==> src/rtl/adc_pkg.sv <==
// Shared definitions for the ADC channel sequencer: FSM encoding and index width helper.
package adc_pkg;

  typedef enum logic [1:0] {
    ST_IDLE    = 2'd0,
    ST_SETTLE  = 2'd1,
    ST_CONVERT = 2'd2,
    ST_OUTPUT  = 2'd3
  } state_t;

  function automatic int ch_idx_w(input int num_ch);
    return (num_ch > 1) ? $clog2(num_ch) : 1;
  endfunction

endpackage

==> src/rtl/adc_next_ch.sv <==
// Finds the lowest set mask bit above (or, with incl, at or above) a given channel index.
module adc_next_ch
  import adc_pkg::*;
#(
  parameter int NUM_CH = 10,
  parameter int IDX_W  = ch_idx_w(NUM_CH)
) (
  input  logic [NUM_CH-1:0] mask,
  input  logic [IDX_W-1:0]  from,
  input  logic              incl,
  output logic [IDX_W-1:0]  ch,
  output logic              found
);

  // Descending scan so the lowest qualifying index is the last one written.
  always_comb begin
    ch    = '0;
    found = 1'b0;
    for (int i = NUM_CH - 1; i >= 0; i--) begin
      if (mask[i] && ((i > int'(from)) || (incl && (i == int'(from))))) begin
        ch    = IDX_W'(i);
        found = 1'b1;
      end
    end
  end

endmodule

==> src/rtl/adc_channel_sequencer.sv <==
// Scans enabled analog mux channels: settle, trigger conversion, hand off each sample.
// state   | meaning
// IDLE    | waiting for start with a non-zero enable mask
// SETTLE  | mux selected, settle down-counter running
// CONVERT | conversion in flight, waiting for conv_done
// OUTPUT  | mux released, sample held until out_ready
module adc_channel_sequencer
  import adc_pkg::*;
#(
  parameter int NUM_CH     = 10,
  parameter int DATA_W     = 12,
  parameter int SETTLE_CYC = 4
) (
  input  logic                        clk,
  input  logic                        rst_n,
  input  logic                        start,
  input  logic                        abort,
  input  logic                        continuous,
  input  logic [NUM_CH-1:0]           ch_enable,
  input  logic                        conv_done,
  input  logic [DATA_W-1:0]           adc_data,
  output logic [NUM_CH-1:0]           chan_sel,
  output logic                        conv_start,
  output logic                        out_valid,
  input  logic                        out_ready,
  output logic [DATA_W-1:0]           out_data,
  output logic [ch_idx_w(NUM_CH)-1:0] out_ch,
  output logic                        busy
);

  localparam int          IDX_W     = ch_idx_w(NUM_CH);
  localparam logic [7:0]  SETTLE_LD = 8'(SETTLE_CYC);

  state_t              state_q, state_d;
  logic [7:0]          cnt_q, cnt_d;
  logic [NUM_CH-1:0]   mask_q, mask_d;
  logic [IDX_W-1:0]    cur_q, cur_d;
  logic                valid_q, valid_d;
  logic [DATA_W-1:0]   data_q, data_d;
  logic [IDX_W-1:0]    och_q, och_d;
  logic                cs_q, cs_d;

  logic [IDX_W-1:0]    nxt_ch, first_ch;
  logic                nxt_found, first_found;

  adc_next_ch #(.NUM_CH(NUM_CH), .IDX_W(IDX_W)) u_next (
    .mask  (mask_q),
    .from  (cur_q),
    .incl  (1'b0),
    .ch    (nxt_ch),
    .found (nxt_found)
  );

  adc_next_ch #(.NUM_CH(NUM_CH), .IDX_W(IDX_W)) u_first (
    .mask  (ch_enable),
    .from  ('0),
    .incl  (1'b1),
    .ch    (first_ch),
    .found (first_found)
  );

  always_comb begin
    state_d = state_q;
    cnt_d   = cnt_q;
    mask_d  = mask_q;
    cur_d   = cur_q;
    valid_d = valid_q;
    data_d  = data_q;
    och_d   = och_q;
    cs_d    = 1'b0;

    case (state_q)
      ST_IDLE: begin
        if (start && first_found) begin
          mask_d  = ch_enable;
          cur_d   = first_ch;
          cnt_d   = SETTLE_LD;
          state_d = ST_SETTLE;
        end
      end
      ST_SETTLE: begin
        if (cnt_q <= 8'd1) begin
          cnt_d   = '0;
          cs_d    = 1'b1;
          state_d = ST_CONVERT;
        end else begin
          cnt_d = cnt_q - 8'd1;
        end
      end
      ST_CONVERT: begin
        // cs_q marks the conv_start cycle; a done strobe there belongs to an older conversion.
        if (conv_done && !cs_q) begin
          data_d  = adc_data;
          och_d   = cur_q;
          valid_d = 1'b1;
          state_d = ST_OUTPUT;
        end
      end
      ST_OUTPUT: begin
        if (valid_q && out_ready) begin
          valid_d = 1'b0;
          if (nxt_found) begin
            cur_d   = nxt_ch;
            cnt_d   = SETTLE_LD;
            state_d = ST_SETTLE;
          end else if (continuous && first_found) begin
            mask_d  = ch_enable;
            cur_d   = first_ch;
            cnt_d   = SETTLE_LD;
            state_d = ST_SETTLE;
          end else begin
            state_d = ST_IDLE;
          end
        end
      end
      default: state_d = ST_IDLE;
    endcase

    if (abort) begin
      state_d = ST_IDLE;
      valid_d = 1'b0;
      cs_d    = 1'b0;
      cnt_d   = '0;
    end
  end

  always_ff @(posedge clk) begin
    if (!rst_n) begin
      state_q <= ST_IDLE;
      cnt_q   <= '0;
      mask_q  <= '0;
      cur_q   <= '0;
      valid_q <= 1'b0;
      data_q  <= '0;
      och_q   <= '0;
      cs_q    <= 1'b0;
    end else begin
      state_q <= state_d;
      cnt_q   <= cnt_d;
      mask_q  <= mask_d;
      cur_q   <= cur_d;
      valid_q <= valid_d;
      data_q  <= data_d;
      och_q   <= och_d;
      cs_q    <= cs_d;
    end
  end

  assign chan_sel   = ((state_q == ST_SETTLE) || (state_q == ST_CONVERT))
                      ? (NUM_CH'(1) << cur_q) : '0;
  assign conv_start = cs_q;
  assign out_valid  = valid_q;
  assign out_data   = data_q;
  assign out_ch     = och_q;
  assign busy       = (state_q != ST_IDLE);

endmodule

==> config.mk <==
export PLATFORM = asap7
export DESIGN_NAME = adc_channel_sequencer
export DESIGN_NICKNAME = d
export VERILOG_FILES = /design/src/rtl/adc_pkg.sv /design/src/rtl/adc_next_ch.sv /design/src/rtl/adc_channel_sequencer.sv
export SDC_FILE = /design/constraint.sdc
export NUM_CORES = 1
export LEC_CHECK = 0
export BUFFER_PORTS_ARGS = -buffer_cell BUFx2_ASAP7_75t_R
export CAP_MARGIN = 25
export CELL_PAD_IN_SITES_DETAIL_PLACEMENT = 0
export CELL_PAD_IN_SITES_GLOBAL_PLACEMENT = 1
export CORE_MARGIN = 0.75
export CORE_UTILIZATION = 43
export CORNER = WC
export CTS_CLUSTER_DIAMETER = 25
export DETAILED_ROUTE_END_ITERATION = 8
export PLACE_DENSITY = 0.78
export SYNTH_ARGS = -nofsm -noshare
export SYNTH_HDL_FRONTEND = slang
export SYNTH_SLANG_ARGS = --single-unit
==> constraint.sdc <==
# times in ps, capacitances in fF
create_clock -name clk -period 690 [get_ports clk]
set_input_delay 207 -clock clk [delete_from_list [all_inputs] [get_ports clk]]
set_output_delay 207 -clock clk [all_outputs]
set_load 10 [all_outputs]
==> metrics.md, run 1 <==
| Metric | Value |
|---|---|
| Status | `completed` |
| Synth area leader | `DFFHQNx1` |
| Setup Skew | `8.06 ps` |
| Layout cell share with drive strength beyond 1 | `40.9%` |
| Pre-antenna DRT Iters | `4` |
| Synth cell count leaders | `INVx1 (45), DFFHQNx1 (41), AO21x1 (37)` |
| Synth async-reset ratio | `0%` |
| Synthesized area per cell | `0.117 um2` |
| RSZ-0062 raised after global routing | `false` |
| Crit end category | `output port` |
| Total CTS buffers | `5` |
| Core ar. | `86.8 um2` |
| DIE WIDTH | `approximately 11 um` |
| Final net count | `380` |
| Non-Filler Instances | `420` |
| Placed cells | `~410` |
| Max stage delay on crit path | `113 ps` |
| Post-CTS sizing | `0` |
| Sum Neg Setup Slack | `0 ps` |
| Worst IR drop on VDD | `0.000841 V` |
| Post-Syn Area | `38.8 um2` |
| Final Total Pwr | `0.000134 W` |
| Worst relative slew slack | `42.4%` |
| Clk Latency, worst-skew pair | `81 ps` |
| Post-CTS Setup Repair Bufs | `0` |
| Filler instances | `490` |
| Synth area leaders | `DFFHQNx1 (31%), OA211x2 (9.9%), AO21x1 (8.4%)` |
| Clock Sinks | `41` |
| FP Rows | `34` |
| Mapped Nets | `roughly 360` |
| Routability Congestion | `0.535` |
| CP max stage cell | `DFFHQNx1` |
| Synth Instances | `332` |
| Hold buffers post-CTS | `0` |
| Remaining antenna violation count | `0` |
| CP Max Fanout | `8` |
| Tcrit/Tclk final | `between 90 and 100%` |
| DP Area | `40.8 um2` |
| First DRT Iteration DRCs | `63` |
| Clock Root Buffer | `BUFx2` |
| Die area | `roughly 120 um2` |
| Initial Utilization | `~45%` |
| Wire per inst | `1.78 um` |
| Sequential element share of the synthesized area | `30.9%` |
| First-pass GRT wire length | `1.24 mm` |
| Grt total ovfl | `0` |
| Cell with the most instances after synthesis | `INVx1` |
| Critical path type | `reg -> out` |
| Seq. cell area | `between 10 and 15 um2` |
| Leakage | `roughly 530 nW` |
| Crit path cell chain | `OR2x2 > AND2x2 > AND3x1 > AND3x1 > BUFx2` |
| N_diodes | `0` |
| Netlist cell types | `34` |
| Slew @ Worst Pin | `184 ps` |
| Area growth syn-to-layout | `7.37%` |
| Max clock buf depth | `2` |
| Number of global-route vias before repair | `2685` |
| Synthesized flop and latch total | `41` |
| HPWL after DPL | `565 um` |
| Design Area, Final | `41.6 um2` |
| IO Count | `58` |
| H-tree depth | `2` |
| Final hold vios | `0` |
| Fmax | `1.51 GHz` |
| WP data arrival | `between 400 and 500 ps` |
| Vias/cell | `around 6.7` |
| Dominant synthesized flop cell | `DFFHQNx1` |
| Max-cap viol count | `0` |
| Total Wirelength | `roughly 750 um` |
| Setup crit start kind | `register` |
| Hold crit path type | `reg -> reg` |
| Critical Path RT | `483 ps` |
| TritonCTS clock tree | `built` |
| Reg clk slew, reported paths | `59 ps` |
| Total number of vias | `2833` |
| Largest net degree at the start of global routing | `33` |
| I/O Buffers | `57` |
| Pwr per Cell Area | `3210 nW/um2` |
| Min Tclk post-route | `661 ps` |
| Syn. warnings | `1` |
| Post-route DRC | `0` |
| Share of the synthesized area in the top cell type | `30.9%` |
| Area of the multi-input gates | `about 20 um2` |
| Final core occ | `48.0%` |
| Worst path most repeated cell | `AND3x1` |
| GRT Util Overall | `7.74%` |
| Die height | `11.0 um` |
| Setup violators final | `0` |
| Final Max Tran Viols | `0` |
==> worst max-delay path: cells and delay by family, from the launching register on <==
kind,cells,cell delay (ps)
buffers and inverters,1,59
flip-flops,1,113
AND/OR/NAND/NOR,4,198
==> area by class of cell <==
class                      instances  area share (%)
inverter                          45            4.73
clock buffer                       8            2.03
sequential                        41            28.7
multi-input combinational        197            49.1
tap                               68            4.77
timing repair buffer              61            10.7
==> placed cells by master, fill, tap and decap left out, types with 2 or more instances in the layout <==
cell	instances
OA31x2	3
AOI221x1	2
AO32x1	6
AND5x1	4
INVx1	45
DFFHQNx1	41
AOI21x1	4
NAND2x1	10
AND3x2	2
OR4x1	3
AO22x1	3
AO21x1	37
OR2x2	9
BUFx2	67
OA21x2	10
AND4x1	3
AND3x1	18
OA211x2	33
OR3x1	11
NOR2x1	13
AO221x1	2
BUFx10	2
OAI21x1	4
AND2x2	12
NAND2x2	2
==> path summary, 6_finish.rpt <==
kind              start           to  slack, ps  depth (start not counted)
max          state_q[1]  chan_sel[9]         29                          5
min           out_valid    out_valid         98                          2
max reg2reg    cur_q[2]     cur_q[3]        183                          6
min reg2reg   out_valid    out_valid         98                          2
==> power breakdown <==
group	leakage [nW]	internal [W]	switching (W)	total, W
Clock	14.1	0.0000164	0.0000176	0.0000340
Combinational	408	0.0000173	0.0000200	0.0000377
Sequential	107	0.0000590	0.00000278	0.0000619
Total	530	0.0000927	0.0000404	0.000134
==> stage by stage <==
step,setup WS [ps],hold slack [ps]
after floorplan,92.3,94.5
after global placement,71.1,99.7
after detailed placement,65.8,99.5
after CTS,26.0,97.9
after global routing,9.26,104
final,29.2,97.6
==> per-layer routing <==
layer | GRT usage, % | wire length (um)
M2 | 19.1 | 335
M3 | 14.4 | 336
M4 | 2.48 | 64
M5 | 1.72 | 12
M6 | 0 | 0
M7 | 0 | 0
==> cells by family (layout without fill, tap and decap cells) <==
family          count (synthesis)  in the layout  share of synthesized area (%)
compound gates                107            107                           31.0
buf+inv                        94            114                           16.5
simple gates                   90             90                           21.7
flops                          41             41                           30.9
==> sequential cells by signal, summed over array words and instances, names as in the netlist <==
register and count:
out_data 12, mask_q 9, cnt_q 8, cur_q 4
out_ch 4, state_q 2, conv_start 1, out_valid 1
Power figures use the tool's default switching activity.
==> run 2: changes to the inputs <==
CORE_UTILIZATION = 46   (was 43)
PLACE_DENSITY = 0.82   (was 0.78)
clock period = 775 ps   (was 690 ps; I/O delays follow)
==> run 2 against run 1 <==
Compared with the run above:
- die area down 5.6%
- final cell count down 0.95%
- worst setup slack lost 11 ps
- non-clock buffer count is 2 lower
- clock-buffer cell count down 2
- critical path type unchanged
- critical endpoint unchanged
- largest power group unchanged
- highest routed layer unchanged
==> metrics.md, run 2 (same netlist as run 1, synthesis figures left out) <==
| Metric | Value |
|---|---|
| CP max stage cell | `DFFHQNx1 (unchanged)` |
| Final net count | `378 (was 380)` |
| FP Rows | `33 (was 34)` |
| Worst relative slew slack | `42.2% (was 42.4%)` |
| First DRT Iteration DRCs | `108 (was 63)` |
| M3 usage | `14.9% (was 14.4%)` |
| WP depth | `5 (unchanged)` |
| Crit. Startpoint | `state_q[1] (unchanged)` |
| Comb pwr share | `27.0% (was 28.2%)` |
| Reg2reg start | `cur_q[2] (unchanged)` |
| RSZ-0062 raised after global routing | `false (unchanged)` |
| Total CTS buffers | `5 (unchanged)` |
| Reg clk slew, reported paths | `67 ps (was 59 ps)` |
| Final hold slack | `99.7 ps (was 97.6 ps)` |
| Routed M4 length | `68 um (was 64 um)` |
| H-tree depth | `2 (unchanged)` |
| GRT Util Overall | `8.01% (was 7.74%)` |
| Worst path most repeated cell | `AND3x1 (unchanged)` |
| Post-CTS sizing | `0 (unchanged)` |
| Initial Utilization | `47.7% (was 44.7%)` |
| Slew @ Worst Pin | `185 ps (was 184 ps)` |
| Sum Neg Setup Slack | `0 ps (unchanged)` |
| Buffers & Inverters on Critical Path | `1 (unchanged)` |
| Total number of vias | `2776 (was 2833)` |
| Setup crit start kind | `register (unchanged)` |
| Clk Latency, worst-skew pair | `85 ps (was 81 ps)` |
| Largest net degree at the start of global routing | `33 (unchanged)` |
| Int Power | `0.0000845 W (was 0.0000927 W)` |
| Crit path cell chain | `OR2x2 > AND2x2 > AND3x1 > AND3x1 > BUFx2 (unchanged)` |
| Filler instances | `462 (was 490)` |
| Crit path max-delay family | `simple AND/OR/NAND/NOR gates (unchanged)` |
| Hold buffers post-CTS | `0 (unchanged)` |
| Final hold vios | `0 (unchanged)` |
| Fmax | `~1.3 GHz` |
| Max-cap viol count | `0 (unchanged)` |
| Leakage | `530 nW (about the same)` |
| Largest register FFs | `12 (unchanged)` |
| Max stage delay on crit path | `158 ps (was 113 ps)` |
| Setup violators final | `0 (unchanged)` |
| Clock Sinks | `41 (unchanged)` |
| Hold crit path type | `reg -> reg (unchanged)` |
| N_diodes | `0 (unchanged)` |
| CP Capture Point | `chan_sel[9] (unchanged)` |
| Remaining antenna violation count | `0 (unchanged)` |
| M2 Use GR | `19.5% (was 19.1%)` |
| Post-CTS Setup Repair Bufs | `0 (unchanged)` |
| I/O Buffers | `57 (unchanged)` |
| Pwr per Cell Area | `2960 nW/um2 (was 3210 nW/um2)` |
| Routability Congestion | `0.538 (was 0.535)` |
| HPWL after DPL | `555 um (was 565 um)` |
| Critical path type | `reg -> out (unchanged)` |
| Crit end category | `output port (unchanged)` |
| Final Max Tran Viols | `0 (unchanged)` |
| Reg-to-reg setup timing slack | `262 ps (was 183 ps)` |
| Critical Path RT | `543 ps (was 483 ps)` |
| Total Wirelength | `725 um (was 748 um)` |
| Die area | `114 um2 (was 121 um2)` |
| WL M2 | `315 um (was 335 um)` |
| Pre-antenna DRT Iters | `4 (unchanged)` |
| Switch Pwr | `0.0000379 W (was 0.0000404 W)` |
| Grt total ovfl | `0 (unchanged)` |
| Number of global-route vias before repair | `2641 (was 2685)` |
| TritonCTS clock tree | `built (unchanged)` |
| Clock share of power | `27.9% (was 25.5%)` |
| Layout cell share with drive strength beyond 1 | `40.6% (was 40.9%)` |
| DIE WIDTH | `10.7 um (was 11.0 um)` |
| Most common cell after layout, fill and taps aside | `BUFx2 (unchanged)` |
| Tcrit/Tclk final | `97.6%` |
| R2r endpoint | `cur_q[1] (was cur_q[3])` |
| IO Count | `58 (unchanged)` |
| Final Total Pwr | `0.000123 W (was 0.000134 W)` |
| CP Max Fanout | `11 (was 8)` |
| Top Usage Layer GRT | `M2 (unchanged)` |
| Clock Root Buffer | `BUFx2 (unchanged)` |
| Area growth syn-to-layout | `7.18% (was 7.37%)` |
| Sw Ratio | `30.8% (was 30.2%)` |
| Core ar. | `81.3 um2 (was 86.8 um2)` |
| Max clock buf depth | `2 (unchanged)` |
| First-pass GRT wire length | `1.19 mm (was 1.24 mm)` |
| Length of routed M3 wiring | `323 um (was 336 um)` |
| Die height | `10.7 um (was 11.0 um)` |
| M4 GRT Util | `2.96% (was 2.48%)` |
| Sequential Power Share | `45.1% (was 46.3%)` |
| Status | `completed (unchanged)` |
| Wire per inst | `1.74 um (was 1.78 um)` |
| R2R depth | `6 (unchanged)` |
| Worst IR drop on VDD | `0.00101 V (was 0.000841 V)` |
| Commonest non-fill, non-tap cells in the layout | `BUFx2 (64), INVx1 (45), DFFHQNx1 (41), AO21x1 (37), OA211x2 (33) (was BUFx2 (67), INVx1 (45), DFFHQNx1 (41), AO21x1 (37), OA211x2 (33))` |
| Post-route DRC | `0 (unchanged)` |
| Setup Skew | `10.3 ps (was 8.06 ps)` |
| WP data arrival | `524 ps (was 454 ps)` |
| Vias/cell | `6.67 (was 6.75)` |
| Min Tclk post-route | `~760 ps` |
==> run 2: changes by cell type in the layout (fill, tap and decap cells not counted) <==
cell | before | now
INVx3 | 0 | 1
INVx5 | 0 | 1
BUFx2 | 67 | 64
BUFx24 | 0 | 1
BUFx10 | 2 | 0
==> run 2: worst min path at each step <==
stage               cells after the start   endpoint      start  slack [ps]
finish                                  2  out_valid  out_valid         100
detailed placement                      2  out_valid  out_valid          99
floorplan                               2  out_valid  out_valid          94
global route                            2  out_valid  out_valid         106
CTS                                     2  out_valid  out_valid         100
global placement                        2  out_valid  out_valid         102
==> run 2: layout make-up <==
| class | instances | area (um2) | area share, % |
|---|---|---|---|
| timing repair buffer | 59 | 4.30 | 10.4 |
| tap | 66 | 1.92 | 4.63 |
| clock buffer | 6 | 0.802 | 1.93 |
| multi-input combinational | 197 | 20.4 | 49.1 |
| sequential | 41 | 12.0 | 28.8 |
| clock inverter | 2 | 0.175 | 0.421 |
| inverter | 45 | 1.97 | 4.74 |
==> run 2: worst min-delay path: stages, from the launching register on <==
cell and delay, ps:
DFFHQNx1 90, AO21x1 29, AOI21x1 13
==> run 2: stage by stage <==
step                      instances  setup slack [ps]  utilization [%]  area [um2]
after floorplan                 332               152                -        38.8
after global placement          408               127             49.9        40.6
after detailed placement        408               126             49.9        40.6
after CTS                       416              20.1             51.1        41.5
after global routing            416             0.303             51.1        41.5
final                           416              18.6             51.1        41.5
==> run 2: per-layer routing <==
metal / part of all wire [%] / vias to the layer above
M4: 9.4 / 25
M6: 0 / 0
M1: - / 1165
M2: 43 / 1470
M5: 2.3 / 0
M3: 45 / 116
M7: 0 / -
==> run 2: power groups by stage <==
| stage | Clock (W) | Combinational, W | Sequential (W) |
|---|---|---|---|
| 2_1_floorplan | 0 | 0.0000336 | 0.0000560 |
| 3_3_place_gp | 0 | 0.0000332 | 0.0000575 |
| 3_5_place_dp | 0 | 0.0000332 | 0.0000575 |
| 4_1_cts | 0.0000347 | 0.0000333 | 0.0000554 |
| 5_1_grt | 0.0000361 | 0.0000348 | 0.0000557 |
| 6_report | 0.0000343 | 0.0000332 | 0.0000554 |
